**src/rtl/wb_pkg.sv**
```systemverilog
// Shared types and constants for the writeback stage: instruction kinds,
// load funct3 encodings and FSM states.
package wb_pkg;

  typedef enum logic [1:0] {
    WB_NONE = 2'b00,
    WB_ALU  = 2'b01,
    WB_LOAD = 2'b10
  } wb_kind_e;

  localparam logic [2:0] F3_LB  = 3'b000;
  localparam logic [2:0] F3_LH  = 3'b001;
  localparam logic [2:0] F3_LW  = 3'b010;
  localparam logic [2:0] F3_LBU = 3'b100;
  localparam logic [2:0] F3_LHU = 3'b101;

  typedef enum logic [1:0] {
    StIdle,
    StWaitMem,
    StCommit
  } wb_state_e;

endpackage

```
**src/rtl/writeback_stage_if.sv**
```systemverilog
// Execute, data-memory response and register-file write signals of the writeback stage.
// master: the surrounding core side; slave: the writeback stage.
interface writeback_stage_if;
  logic        EX_VALID;
  logic        EX_READY;
  logic [1:0]  EX_KIND;
  logic [4:0]  EX_RD;
  logic [31:0] EX_RESULT;
  logic [2:0]  EX_FUNCT3;
  logic [1:0]  EX_ADDR_LO;
  logic        MEM_RVALID;
  logic [31:0] MEM_RDATA;
  logic [4:0]  A3;
  logic [31:0] WB;
  logic        WE;
  logic        BUSY;
  logic        LOAD_ERR;

  modport master (
    output EX_VALID, EX_KIND, EX_RD, EX_RESULT, EX_FUNCT3, EX_ADDR_LO,
    output MEM_RVALID, MEM_RDATA,
    input  EX_READY, A3, WB, WE, BUSY, LOAD_ERR
  );

  modport slave (
    input  EX_VALID, EX_KIND, EX_RD, EX_RESULT, EX_FUNCT3, EX_ADDR_LO,
    input  MEM_RVALID, MEM_RDATA,
    output EX_READY, A3, WB, WE, BUSY, LOAD_ERR
  );
endinterface

```
**src/rtl/load_extend.sv**
```systemverilog
// Combinational RISC-V load lane selection with sign/zero extension.
// Unknown funct3 values pass the full word through.
module load_extend
  import wb_pkg::*;
(
  input  logic [2:0]  funct3_i,
  input  logic [1:0]  addr_lo_i,
  input  logic [31:0] rdata_i,
  output logic [31:0] data_o
);

  logic [7:0]  byte_sel;
  logic [15:0] half_sel;

  always_comb begin
    byte_sel = rdata_i[7:0];
    case (addr_lo_i)
      2'd0:    byte_sel = rdata_i[7:0];
      2'd1:    byte_sel = rdata_i[15:8];
      2'd2:    byte_sel = rdata_i[23:16];
      default: byte_sel = rdata_i[31:24];
    endcase
    half_sel = addr_lo_i[1] ? rdata_i[31:16] : rdata_i[15:0];

    case (funct3_i)
      F3_LB:   data_o = {{24{byte_sel[7]}}, byte_sel};
      F3_LBU:  data_o = {24'd0, byte_sel};
      F3_LH:   data_o = {{16{half_sel[15]}}, half_sel};
      F3_LHU:  data_o = {16'd0, half_sel};
      default: data_o = rdata_i;
    endcase
  end

endmodule

```
**src/rtl/writeback_stage.sv**
```systemverilog
// Final pipeline stage: commits ALU results and extended load data to the register file.
// Optional load timeout with sticky LOAD_ERR is enabled by defining WB_LOAD_TIMEOUT_EN.
module writeback_stage
  import wb_pkg::*;
#(
  parameter int unsigned TIMEOUT_CYCLES = 16
) (
  input logic              CLK,
  input logic              RST,
  writeback_stage_if.slave bus
);

  wb_state_e   state_q, state_d;
  logic [4:0]  rd_q, rd_d;
  logic [2:0]  f3_q, f3_d;
  logic [1:0]  addr_q, addr_d;
  logic [4:0]  a3_q, a3_d;
  logic [31:0] wb_q, wb_d;
  logic        we_q, we_d;
  logic [31:0] ext_data;
  logic        handshake;
  logic        timeout;

  assign bus.EX_READY = (state_q != StWaitMem);
  assign bus.BUSY     = (state_q == StWaitMem);
  assign bus.A3       = a3_q;
  assign bus.WB       = wb_q;
  assign bus.WE       = we_q;
  assign handshake    = bus.EX_VALID & bus.EX_READY;

  load_extend u_load_extend (
    .funct3_i  (f3_q),
    .addr_lo_i (addr_q),
    .rdata_i   (bus.MEM_RDATA),
    .data_o    (ext_data)
  );

`ifdef WB_LOAD_TIMEOUT_EN
  localparam int unsigned CntW = $clog2(TIMEOUT_CYCLES + 1);

  logic [CntW-1:0] cnt_q, cnt_d;
  logic            err_q, err_d;

  // Counter idles at zero outside WAIT_MEM, so it is clear on every entry.
  assign timeout = (state_q == StWaitMem) && !bus.MEM_RVALID &&
                   (cnt_q == CntW'(TIMEOUT_CYCLES - 1));

  always_comb begin
    cnt_d = '0;
    if (state_q == StWaitMem) cnt_d = cnt_q + 1'b1;
    err_d = err_q | timeout;
  end

  always_ff @(posedge CLK) begin
    if (!RST) begin
      cnt_q <= '0;
      err_q <= 1'b0;
    end else begin
      cnt_q <= cnt_d;
      err_q <= err_d;
    end
  end

  assign bus.LOAD_ERR = err_q;
`else
  assign timeout      = 1'b0;
  assign bus.LOAD_ERR = 1'b0;
`endif

  always_comb begin
    state_d = state_q;
    rd_d    = rd_q;
    f3_d    = f3_q;
    addr_d  = addr_q;
    a3_d    = a3_q;
    wb_d    = wb_q;
    we_d    = 1'b0;

    case (state_q)
      StIdle, StCommit: begin
        state_d = StIdle;
        if (handshake) begin
          case (bus.EX_KIND)
            WB_ALU: begin
              a3_d    = bus.EX_RD;
              wb_d    = bus.EX_RESULT;
              we_d    = |bus.EX_RD;
              state_d = StCommit;
            end
            WB_LOAD: begin
              rd_d    = bus.EX_RD;
              f3_d    = bus.EX_FUNCT3;
              addr_d  = bus.EX_ADDR_LO;
              state_d = StWaitMem;
            end
            default: state_d = StIdle;
          endcase
        end
      end
      StWaitMem: begin
        if (bus.MEM_RVALID) begin
          a3_d    = rd_q;
          wb_d    = ext_data;
          we_d    = |rd_q;
          state_d = StCommit;
        end else if (timeout) begin
          state_d = StIdle;
        end
      end
      default: state_d = StIdle;
    endcase
  end

  always_ff @(posedge CLK) begin
    if (!RST) begin
      state_q <= StIdle;
      rd_q    <= '0;
      f3_q    <= '0;
      addr_q  <= '0;
      a3_q    <= '0;
      wb_q    <= '0;
      we_q    <= 1'b0;
    end else begin
      state_q <= state_d;
      rd_q    <= rd_d;
      f3_q    <= f3_d;
      addr_q  <= addr_d;
      a3_q    <= a3_d;
      wb_q    <= wb_d;
      we_q    <= we_d;
    end
  end

endmodule
```
**src/flat_wrapper.sv**
```systemverilog
// flat-port wrapper written by rule: the top's interface ports become plain ports
module writeback_stage_flat import wb_pkg::*;
#(
  parameter int unsigned TIMEOUT_CYCLES = 16
)
  (CLK, RST, bus_EX_VALID, bus_EX_KIND, bus_EX_RD, bus_EX_RESULT, bus_EX_FUNCT3, bus_EX_ADDR_LO, bus_MEM_RVALID, bus_MEM_RDATA, bus_EX_READY, bus_A3, bus_WB, bus_WE, bus_BUSY, bus_LOAD_ERR);
  writeback_stage_if bus_i ();
  input logic CLK;
  input logic RST;
  input wire logic [$bits(bus_i.EX_VALID)-1:0] bus_EX_VALID;
  input wire logic [$bits(bus_i.EX_KIND)-1:0] bus_EX_KIND;
  input wire logic [$bits(bus_i.EX_RD)-1:0] bus_EX_RD;
  input wire logic [$bits(bus_i.EX_RESULT)-1:0] bus_EX_RESULT;
  input wire logic [$bits(bus_i.EX_FUNCT3)-1:0] bus_EX_FUNCT3;
  input wire logic [$bits(bus_i.EX_ADDR_LO)-1:0] bus_EX_ADDR_LO;
  input wire logic [$bits(bus_i.MEM_RVALID)-1:0] bus_MEM_RVALID;
  input wire logic [$bits(bus_i.MEM_RDATA)-1:0] bus_MEM_RDATA;
  output wire logic [$bits(bus_i.EX_READY)-1:0] bus_EX_READY;
  output wire logic [$bits(bus_i.A3)-1:0] bus_A3;
  output wire logic [$bits(bus_i.WB)-1:0] bus_WB;
  output wire logic [$bits(bus_i.WE)-1:0] bus_WE;
  output wire logic [$bits(bus_i.BUSY)-1:0] bus_BUSY;
  output wire logic [$bits(bus_i.LOAD_ERR)-1:0] bus_LOAD_ERR;
  assign bus_i.EX_VALID = bus_EX_VALID;
  assign bus_i.EX_KIND = bus_EX_KIND;
  assign bus_i.EX_RD = bus_EX_RD;
  assign bus_i.EX_RESULT = bus_EX_RESULT;
  assign bus_i.EX_FUNCT3 = bus_EX_FUNCT3;
  assign bus_i.EX_ADDR_LO = bus_EX_ADDR_LO;
  assign bus_i.MEM_RVALID = bus_MEM_RVALID;
  assign bus_i.MEM_RDATA = bus_MEM_RDATA;
  assign bus_EX_READY = bus_i.EX_READY;
  assign bus_A3 = bus_i.A3;
  assign bus_WB = bus_i.WB;
  assign bus_WE = bus_i.WE;
  assign bus_BUSY = bus_i.BUSY;
  assign bus_LOAD_ERR = bus_i.LOAD_ERR;
  writeback_stage #(.TIMEOUT_CYCLES(TIMEOUT_CYCLES)) u_core (.CLK(CLK), .RST(RST), .bus(bus_i));
endmodule
```
**config.mk**
```make
export PLATFORM = asap7
export DESIGN_NAME = writeback_stage_flat
export DESIGN_NICKNAME = d
export VERILOG_FILES = /design/src/rtl/wb_pkg.sv /design/src/rtl/writeback_stage_if.sv /design/src/rtl/load_extend.sv /design/src/rtl/writeback_stage.sv /design/src/flat_wrapper.sv
export SDC_FILE = /design/constraint.sdc
export NUM_CORES = 1
export LEC_CHECK = 0
export ABC_AREA = 1
export BUFFER_PORTS_ARGS = -buffer_cell BUFx2_ASAP7_75t_R
export CAP_MARGIN = 20
export CORE_ASPECT_RATIO = 1.75
export CORE_MARGIN = 1
export CORE_UTILIZATION = 25
export CORNER = TC
export DETAILED_ROUTE_END_ITERATION = 8
export PLACE_DENSITY = 0.46
export SLEW_MARGIN = 20
export SYNTH_ARGS = -nofsm -noshare
export SYNTH_HDL_FRONTEND = slang
export SYNTH_HIERARCHICAL = 1
export SYNTH_MINIMUM_KEEP_SIZE = 0
export SYNTH_SLANG_ARGS = --single-unit
```
**constraint.sdc**
```tcl
# times in ps, capacitances in fF
create_clock -name CLK -period 430 [get_ports CLK]
set_clock_uncertainty 15 [all_clocks]
set_input_delay 21.5 -clock CLK [delete_from_list [all_inputs] [get_ports CLK]]
set_output_delay 21.5 -clock CLK [all_outputs]
set_load 0.5 [all_outputs]
```
==> results by group, run 1 <==
Drt
  • Routed wl M3: about 980 um
  • Starting DRT DRC Count: between 60 and 70
  • Post-DR vias/cell: between 5 and 6
  • Remaining DRCs: 0
  • DR pass1 iterations: 3
  • M4 wire len: 89 um
  • Remaining antenna violation count: 0
  • Via Count: 5116
  • Drt wl/cell: roughly 2.1 um
  • M2 WL: between 600 and 700 um
  • Total Wirelength: approximately 1800 um

Clock tree
  • Clock Path Buffers: 2
  • Worst-Skew Late Latency: 52 ps
  • Max H-tree Level: 2
  • Num Clock Sinks: 50
  • Clk root buf: BUFx8
  • CTS tree: done
  • TritonCTS Buffers: 5
  • Resize count post-CTS: 0
  • Clk slew on worst S/H paths: 19 ps

Placement
  • Port bufs: 119
  • Setup WS pre-CTS: 44.0 ps
  • DP HPWL: ~1400 um
  • GP Congestion: 0.515

Critical path
  • Startpoint Class: flip-flop
  • CP required: 459 ps
  • Crit path kind: reg2reg
  • Critical Path AT: between 400 and 500 ps
  • Crit end category: flip-flop
  • CP max FO: 24

Final layout
  • ANT cells: 0
  • FF+latch area: 14.6 um2
  • Most frequent cells in the layout: BUFx2, INVx1, OAI21x1
  • Most common cell after layout, fill and taps aside: BUFx2
  • Area growth syn-to-layout: 23.4%
  • Final nets: just under 800
  • Multi-input logic area: approximately 43 um2
  • Fillers: 1308
  • Share of cells above drive strength 1: 33.7%

GRT
  • Grt M4 use: 1.47%
  • M3 Use GR: 15.3%
  • Busiest layer in global routing: M3
  • Largest net degree at the start of global routing: 41
  • Grt total ovfl: 0
  • First-pass GRT wire length: 2810 um
  • Number of global-route vias before repair: 5199
  • M2 Usage GRT: 13.2%
  • Tot GR Track Use: 6.71%

Floorplan
  • Die height: 23.5 um
  • Total Die Area: approximately 340 um2
  • Number of top-level pins: 121
  • Placeable Area: 261 um2
  • DIE WIDTH: approximately 14 um
  • Starting Density: between 20% and 30%
  • FP Rows: 79

Worst hold path
  • Class of the worst hold path: in2reg

Timing
  • Final Slew Violations: 0
  • Final setup vio count: 0
  • Measured slew at the worst slew-check pin: around 180 ps
  • Final WS setup: slightly above 40 ps
  • Final worst path period share: between 90% and 100%
  • RSZ-0062 raised after global routing: false
  • Minimum clock period: ~390 ps
  • Slew HR: between 40 and 50%
  • TNS Setup: 0 ps
  • Hold Violations, Final: 0
  • F_max: between 2000 and 3000 MHz

Logic synthesis
  • Yosys reg bits: 50
  • Netlist cell types: 30
  • Syn avg cell area: 0.116 um2
  • Post-synthesis sequential area ratio: between 20 and 25%
  • Mapped cell area: about 66 um2
  • Syn Inst Count: 571
  • Synthesis Warnings: 34
  • Syn nets: 651

Status
  • Status: finished, final reports clean

Pwr
  • Pwr dens: 5100 nW/um2
  • LEAKAGE: around 67 nW
  • VDD IR max: 2.27 mV

Flow run
  • # Max-Cap Violations: 0
-- per-stage QoR --
step,hold WS (ps),cells,power [mW],cell area (um2),utilization [%]
final,3.02,873,0.417,81.8,31.3
after global routing,1.40,873,0.434,81.8,31.3
after CTS,0.0728,873,0.422,81.8,31.3
after detailed placement,29.7,820,0.300,77.1,29.5
after global placement,29.0,820,0.299,77.1,29.5
after floorplan,9.59,571,0.267,66.3,-
-- cell type report --
cell class	count	share of cell area [%]
inverter	114	6.29
sequential	50	17.8
multi-input combinational	365	52.0
tie	1	0.0535
timing repair buffer	177	16.4
tap	158	5.63
clock inverter	1	0.0891
clock buffer	7	1.69
-- logic make-up (layout without fill, tap and decap cells) --
logic type / count (synthesis) / count (layout) / synth area share, %
compound gates: 187 / 187 / 32.4
simple gates: 177 / 177 / 31.6
buf+inv: 155 / 299 / 13.7
xor+xnor: 1 / 1 / 0.242
flops: 50 / 50 / 22.0
other cells: 1 / 1 / 0.0660
-- power breakdown --
| group | internal [mW] | switching (mW) | total (mW) |
|---|---|---|---|
| sequential | 0.146 | 0.00234 | 0.149 |
| clock | 0.0663 | 0.0511 | 0.117 |
| combinational | 0.0590 | 0.0921 | 0.151 |
| total | 0.272 | 0.145 | 0.417 |
-- what timing repair did --
action / 4_1_cts / 5_1_grt
hold buffers: 45 / 0
hold endpoints to repair: 50 / 0
setup buffers: 0 / 0
-- routing by layer --
layer	up-vias	part of all wire [%]
M4	61	4.9
M1	2093	-
M2	2755	37
M7	-	0
M6	0	0
M5	0	4.0
M3	207	54
-- flip-flops by register name (all words and copies together), names as in the netlist --
register and cells:
u_core/bus.WE 1, u_core/bus.A3 5, u_core/state_q 2, u_core/bus.WB 32
u_core/rd_q 5, u_core/addr_q 2, u_core/f3_q 3
-- synth_stat cells, drive strengths merged --
cell	instances	area [um2]
XOR2	1	0.160
INV	114	5.13
AOI21	53	6.18
AOI211	2	0.350
AND3	6	0.525
OA21	21	2.14
NAND3	55	9.74
BUF	41	3.95
AOI22	4	0.583
DFFHQN	50	14.6
NOR2	13	1.25
OAI21	91	10.6
AO21	13	1.15
OR3	2	0.175
NAND2	90	8.16
OAI22	3	0.437
AND2	11	1.08
TIELO	1	0.0437
-- worst max-delay path: stages (launching register included) --
cell and delay, ps:
DFFHQNx1 50, INVx1 46, BUFx3 59, INVx5 22, AOI21x1 17, NOR2x1 20
OAI21x1 19, BUFx6f 43, NAND3x1 16, INVx1 18, OAI21x1 12, NAND2x1 21
AOI21x1 12
-- final timing paths --
kind	from	end	slack (ps)	cells after the start
hold reg to reg	u_core/bus.A3[3]	u_core/bus.A3[3]	59	3
setup reg to reg	u_core/addr_q[1]	u_core/bus.WB[22]	41	12
hold / removal	bus_EX_RD[3]	u_core/rd_q[3]	3	4
setup / recovery	u_core/addr_q[1]	u_core/bus.WB[22]	41	12
No activity file was read; power rests on OpenSTA's default activity.
==> run 2: changes to the inputs <==
- PLACE_DENSITY: 0.46 -> 0.47
- SYNTH_HIERARCHICAL: 1 -> not set
- SYNTH_MINIMUM_KEEP_SIZE: 0 -> not set
==> run 2 against run 1 <==
  * Power decreased by 17%
  * Final cell count decreased by 9.3%
  * Register-to-register slack improved by 52 ps
  * Non-clock buffer count increased by 75
  * Synthesized area decreased by 25%
  * Worst hold slack got worse by 2.4 ps
  * Sequential share of layout area increased by 3.1 points
  * Critical endpoint is now bus_EX_READY
  * Highest routed layer unchanged
==> results by group, run 2 <==
Critical path
  • Critical Path AT: 315 ps
  • Crit path max-delay family: buffers and inverters
  • Crit end category: output port
  • CP max FO: 38
  • Critical path buffers and inverters: 2
  • CP required: between 300 and 400 ps
  • Crit-path cells: NOR2x2 -> INVx2 -> BUFx2
  • CP max stage cell: INVx2
  • Crit path kind: reg2out
  • Startpoint Class: flip-flop
  • Slowest stage delay, CP: about 84 ps

Logic synthesis
  • Synth top area cells: DFFHQNx1, AOI21x1, AO21x1
  • Yosys reg bits: 50
  • Syn avg cell area: 0.115 um2
  • Largest area contributor in the netlist: DFFHQNx1
  • Most numerous cell in the Yosys netlist: INVx1
  • Top cells by instance count after synthesis: INVx1, AO21x1, AOI21x1
  • Yosys top cell area share: 29.5%
  • Mapped cell area: 49.4 um2
  • Main synth FF type: DFFHQNx1
  • Post-synthesis sequential area ratio: between 20% and 30%
  • Syn Inst Count: 429
  • Netlist cell types: 26
  • Syn nets: just over 500
  • Async SR Flop Fraction: 0%
  • Synthesis Warnings: 1

Placement
  • GP Congestion: 0.531
  • Cells after DPL: 659
  • DP HPWL: 1100 um
  • Port bufs: 119

Drt
  • Remaining antenna violation count: 0
  • Total Wirelength: between 1000 and 1500 um
  • Drt wl/cell: 1.79 um
  • Remaining DRCs: 0
  • Post-DR vias/cell: 5.60
  • DR pass1 iterations: 2
  • Via Count: 4439
  • Starting DRT DRC Count: 67

Pwr
  • Sw power: 0.112 mW
  • Clock power share: between 20 and 25%
  • Combinational Power Share: 34.4%
  • Int Pwr: 0.235 mW
  • LEAKAGE: between 50 and 60 nW
  • Net Sw Frac: 32.3%
  • VDD IR max: approximately 1.8 mV
  • Sequential power share: 44.9%
  • Pwr dens: ~5000 nW/um2

GRT
  • First-pass GRT wire length: 2260 um
  • Largest net degree at the start of global routing: 51
  • Tot GR Track Use: 6.78%
  • Grt total ovfl: 0
  • Number of global-route vias before repair: 4729

Status
  • Status: finished, final reports clean

Floorplan
  • Total Die Area: 260 um2
  • Number of top-level pins: ~120
  • DIE WIDTH: 12.6 um
  • Placeable Area: about 190 um2
  • Die height: 20.6 um
  • FP Rows: just under 70
  • Starting Density: between 20% and 30%

Final layout
  • Area growth syn-to-layout: 41.2%
  • ANT cells: 0
  • Fillers: 1081
  • Most common cell after layout, fill and taps aside: BUFx2
  • Non-Filler Instances: 792
  • Most frequent cells in the layout: BUFx2, INVx1, AO21x1, AOI21x1, DFFHQNx1
  • Max reg flops: 32
  • Final nets: 736
  • Share of cells above drive strength 1: 47.4%

Flow run
  • # Max-Cap Violations: 0

Timing
  • F_max: 2840 MHz
  • Final Slew Violations: 0
  • Measured slew at the worst slew-check pin: 179 ps
  • Minimum clock period: between 300 and 400 ps
  • Hold Violations, Final: 0
  • RSZ-0062 raised after global routing: false
  • TNS Setup: 0 ps
  • Slew HR: between 40% and 50%
  • Final worst path period share: 81.9%
  • Final setup vio count: 0

Clock tree
  • Worst-Skew Late Latency: 58 ps
  • Max H-tree Level: 2
  • Setup bufs post-CTS: 0
  • Clock Path Buffers: 2
  • Clk slew on worst S/H paths: ~31 ps
  • CTS tree: done
  • TritonCTS Buffers: 5
  • Num Clock Sinks: 50
  • Clk root buf: BUFx4

Worst hold path
  • Class of the worst hold path: in2reg
run 2: cell type report:
class                           instances  area [um2]  share of cell area, %
Clock buffer                            6       0.627                  0.899
Inverter                               70        3.16                   4.54
Multi-Input combinational cell        276        28.8                   41.3
Tap cell                              136        3.97                   5.69
Tie cell                                1      0.0437                 0.0627
Clock inverter                          1      0.0729                  0.105
Timing Repair Buffer                  252        18.5                   26.5
Sequential cell                        50        14.6                   20.9
run 2: timing repair:
action                                  in CTS  in global routing
resized for setup                            0                  0
hold endpoints to repair                    45                  0
endpoints found under the setup margin       0                  0
hold buffers                               126                  0
run 2: metrics by stage:
step                      util (%)  instance area, um2  hold slack (ps)  power (mW)  setup slack (ps)
after floorplan                  -                49.4             15.1       0.234               160
after global placement        30.8                59.8             34.0       0.262               116
after detailed placement      30.8                59.8             33.9       0.262               113
after CTS                     35.9                69.7            0.598       0.351              74.8
after global routing          35.9                69.7             1.30       0.362              60.3
final                         35.9                69.7            0.665       0.348              78.0
run 2: routing by layer:
layer | vias to the layer above | routed length, um | global-route usage (%)
M2 | 2310 | 470 | 12.0
M5 | 0 | 76 | 2.71
M6 | 0 | 0 | 0
M3 | 200 | 788 | 16.1
M1 | 1863 | - | -
M4 | 66 | 87 | 1.65
M7 | - | 0 | 0
run 2: power groups by stage:
stage,sequential (mW),clock [mW],combinational (mW)
detailed placement,0.162,0,0.100
global placement,0.162,0,0.100
global route,0.157,0.0780,0.127
CTS,0.156,0.0742,0.121
finish,0.156,0.0719,0.120
floorplan,0.160,0,0.0737
run 2: worst min-delay path, cell delays in order:
cell     delay (ps)
BUFx2            16
OA21x2           24
OAI21x1           7
AOI21x1           8
BUFx2            18
run 2: worst paths after layout:
path                                   startpoint               end  slack (ps)  depth (start not counted)
worst max-delay path            u_core.state_q[0]      bus_EX_READY          78                          3
worst min-delay path             bus_MEM_RDATA[4]  u_core.bus.WB[4]         0.7                          5
worst max register to register  u_core.state_q[0]  u_core.bus.WB[2]          93                          7
worst min register to register   u_core.bus.A3[3]  u_core.bus.A3[3]          38                          1
run 2: cell families (layout without fill, tap and decap cells):
family / count (synthesis) / count (layout) / synth area share (%)
other cells: 1 / 1 / 0.0886
simple gates: 85 / 85 / 15.8
flops: 50 / 50 / 29.5
buf+inv: 102 / 329 / 12.1
compound gates: 191 / 191 / 42.5
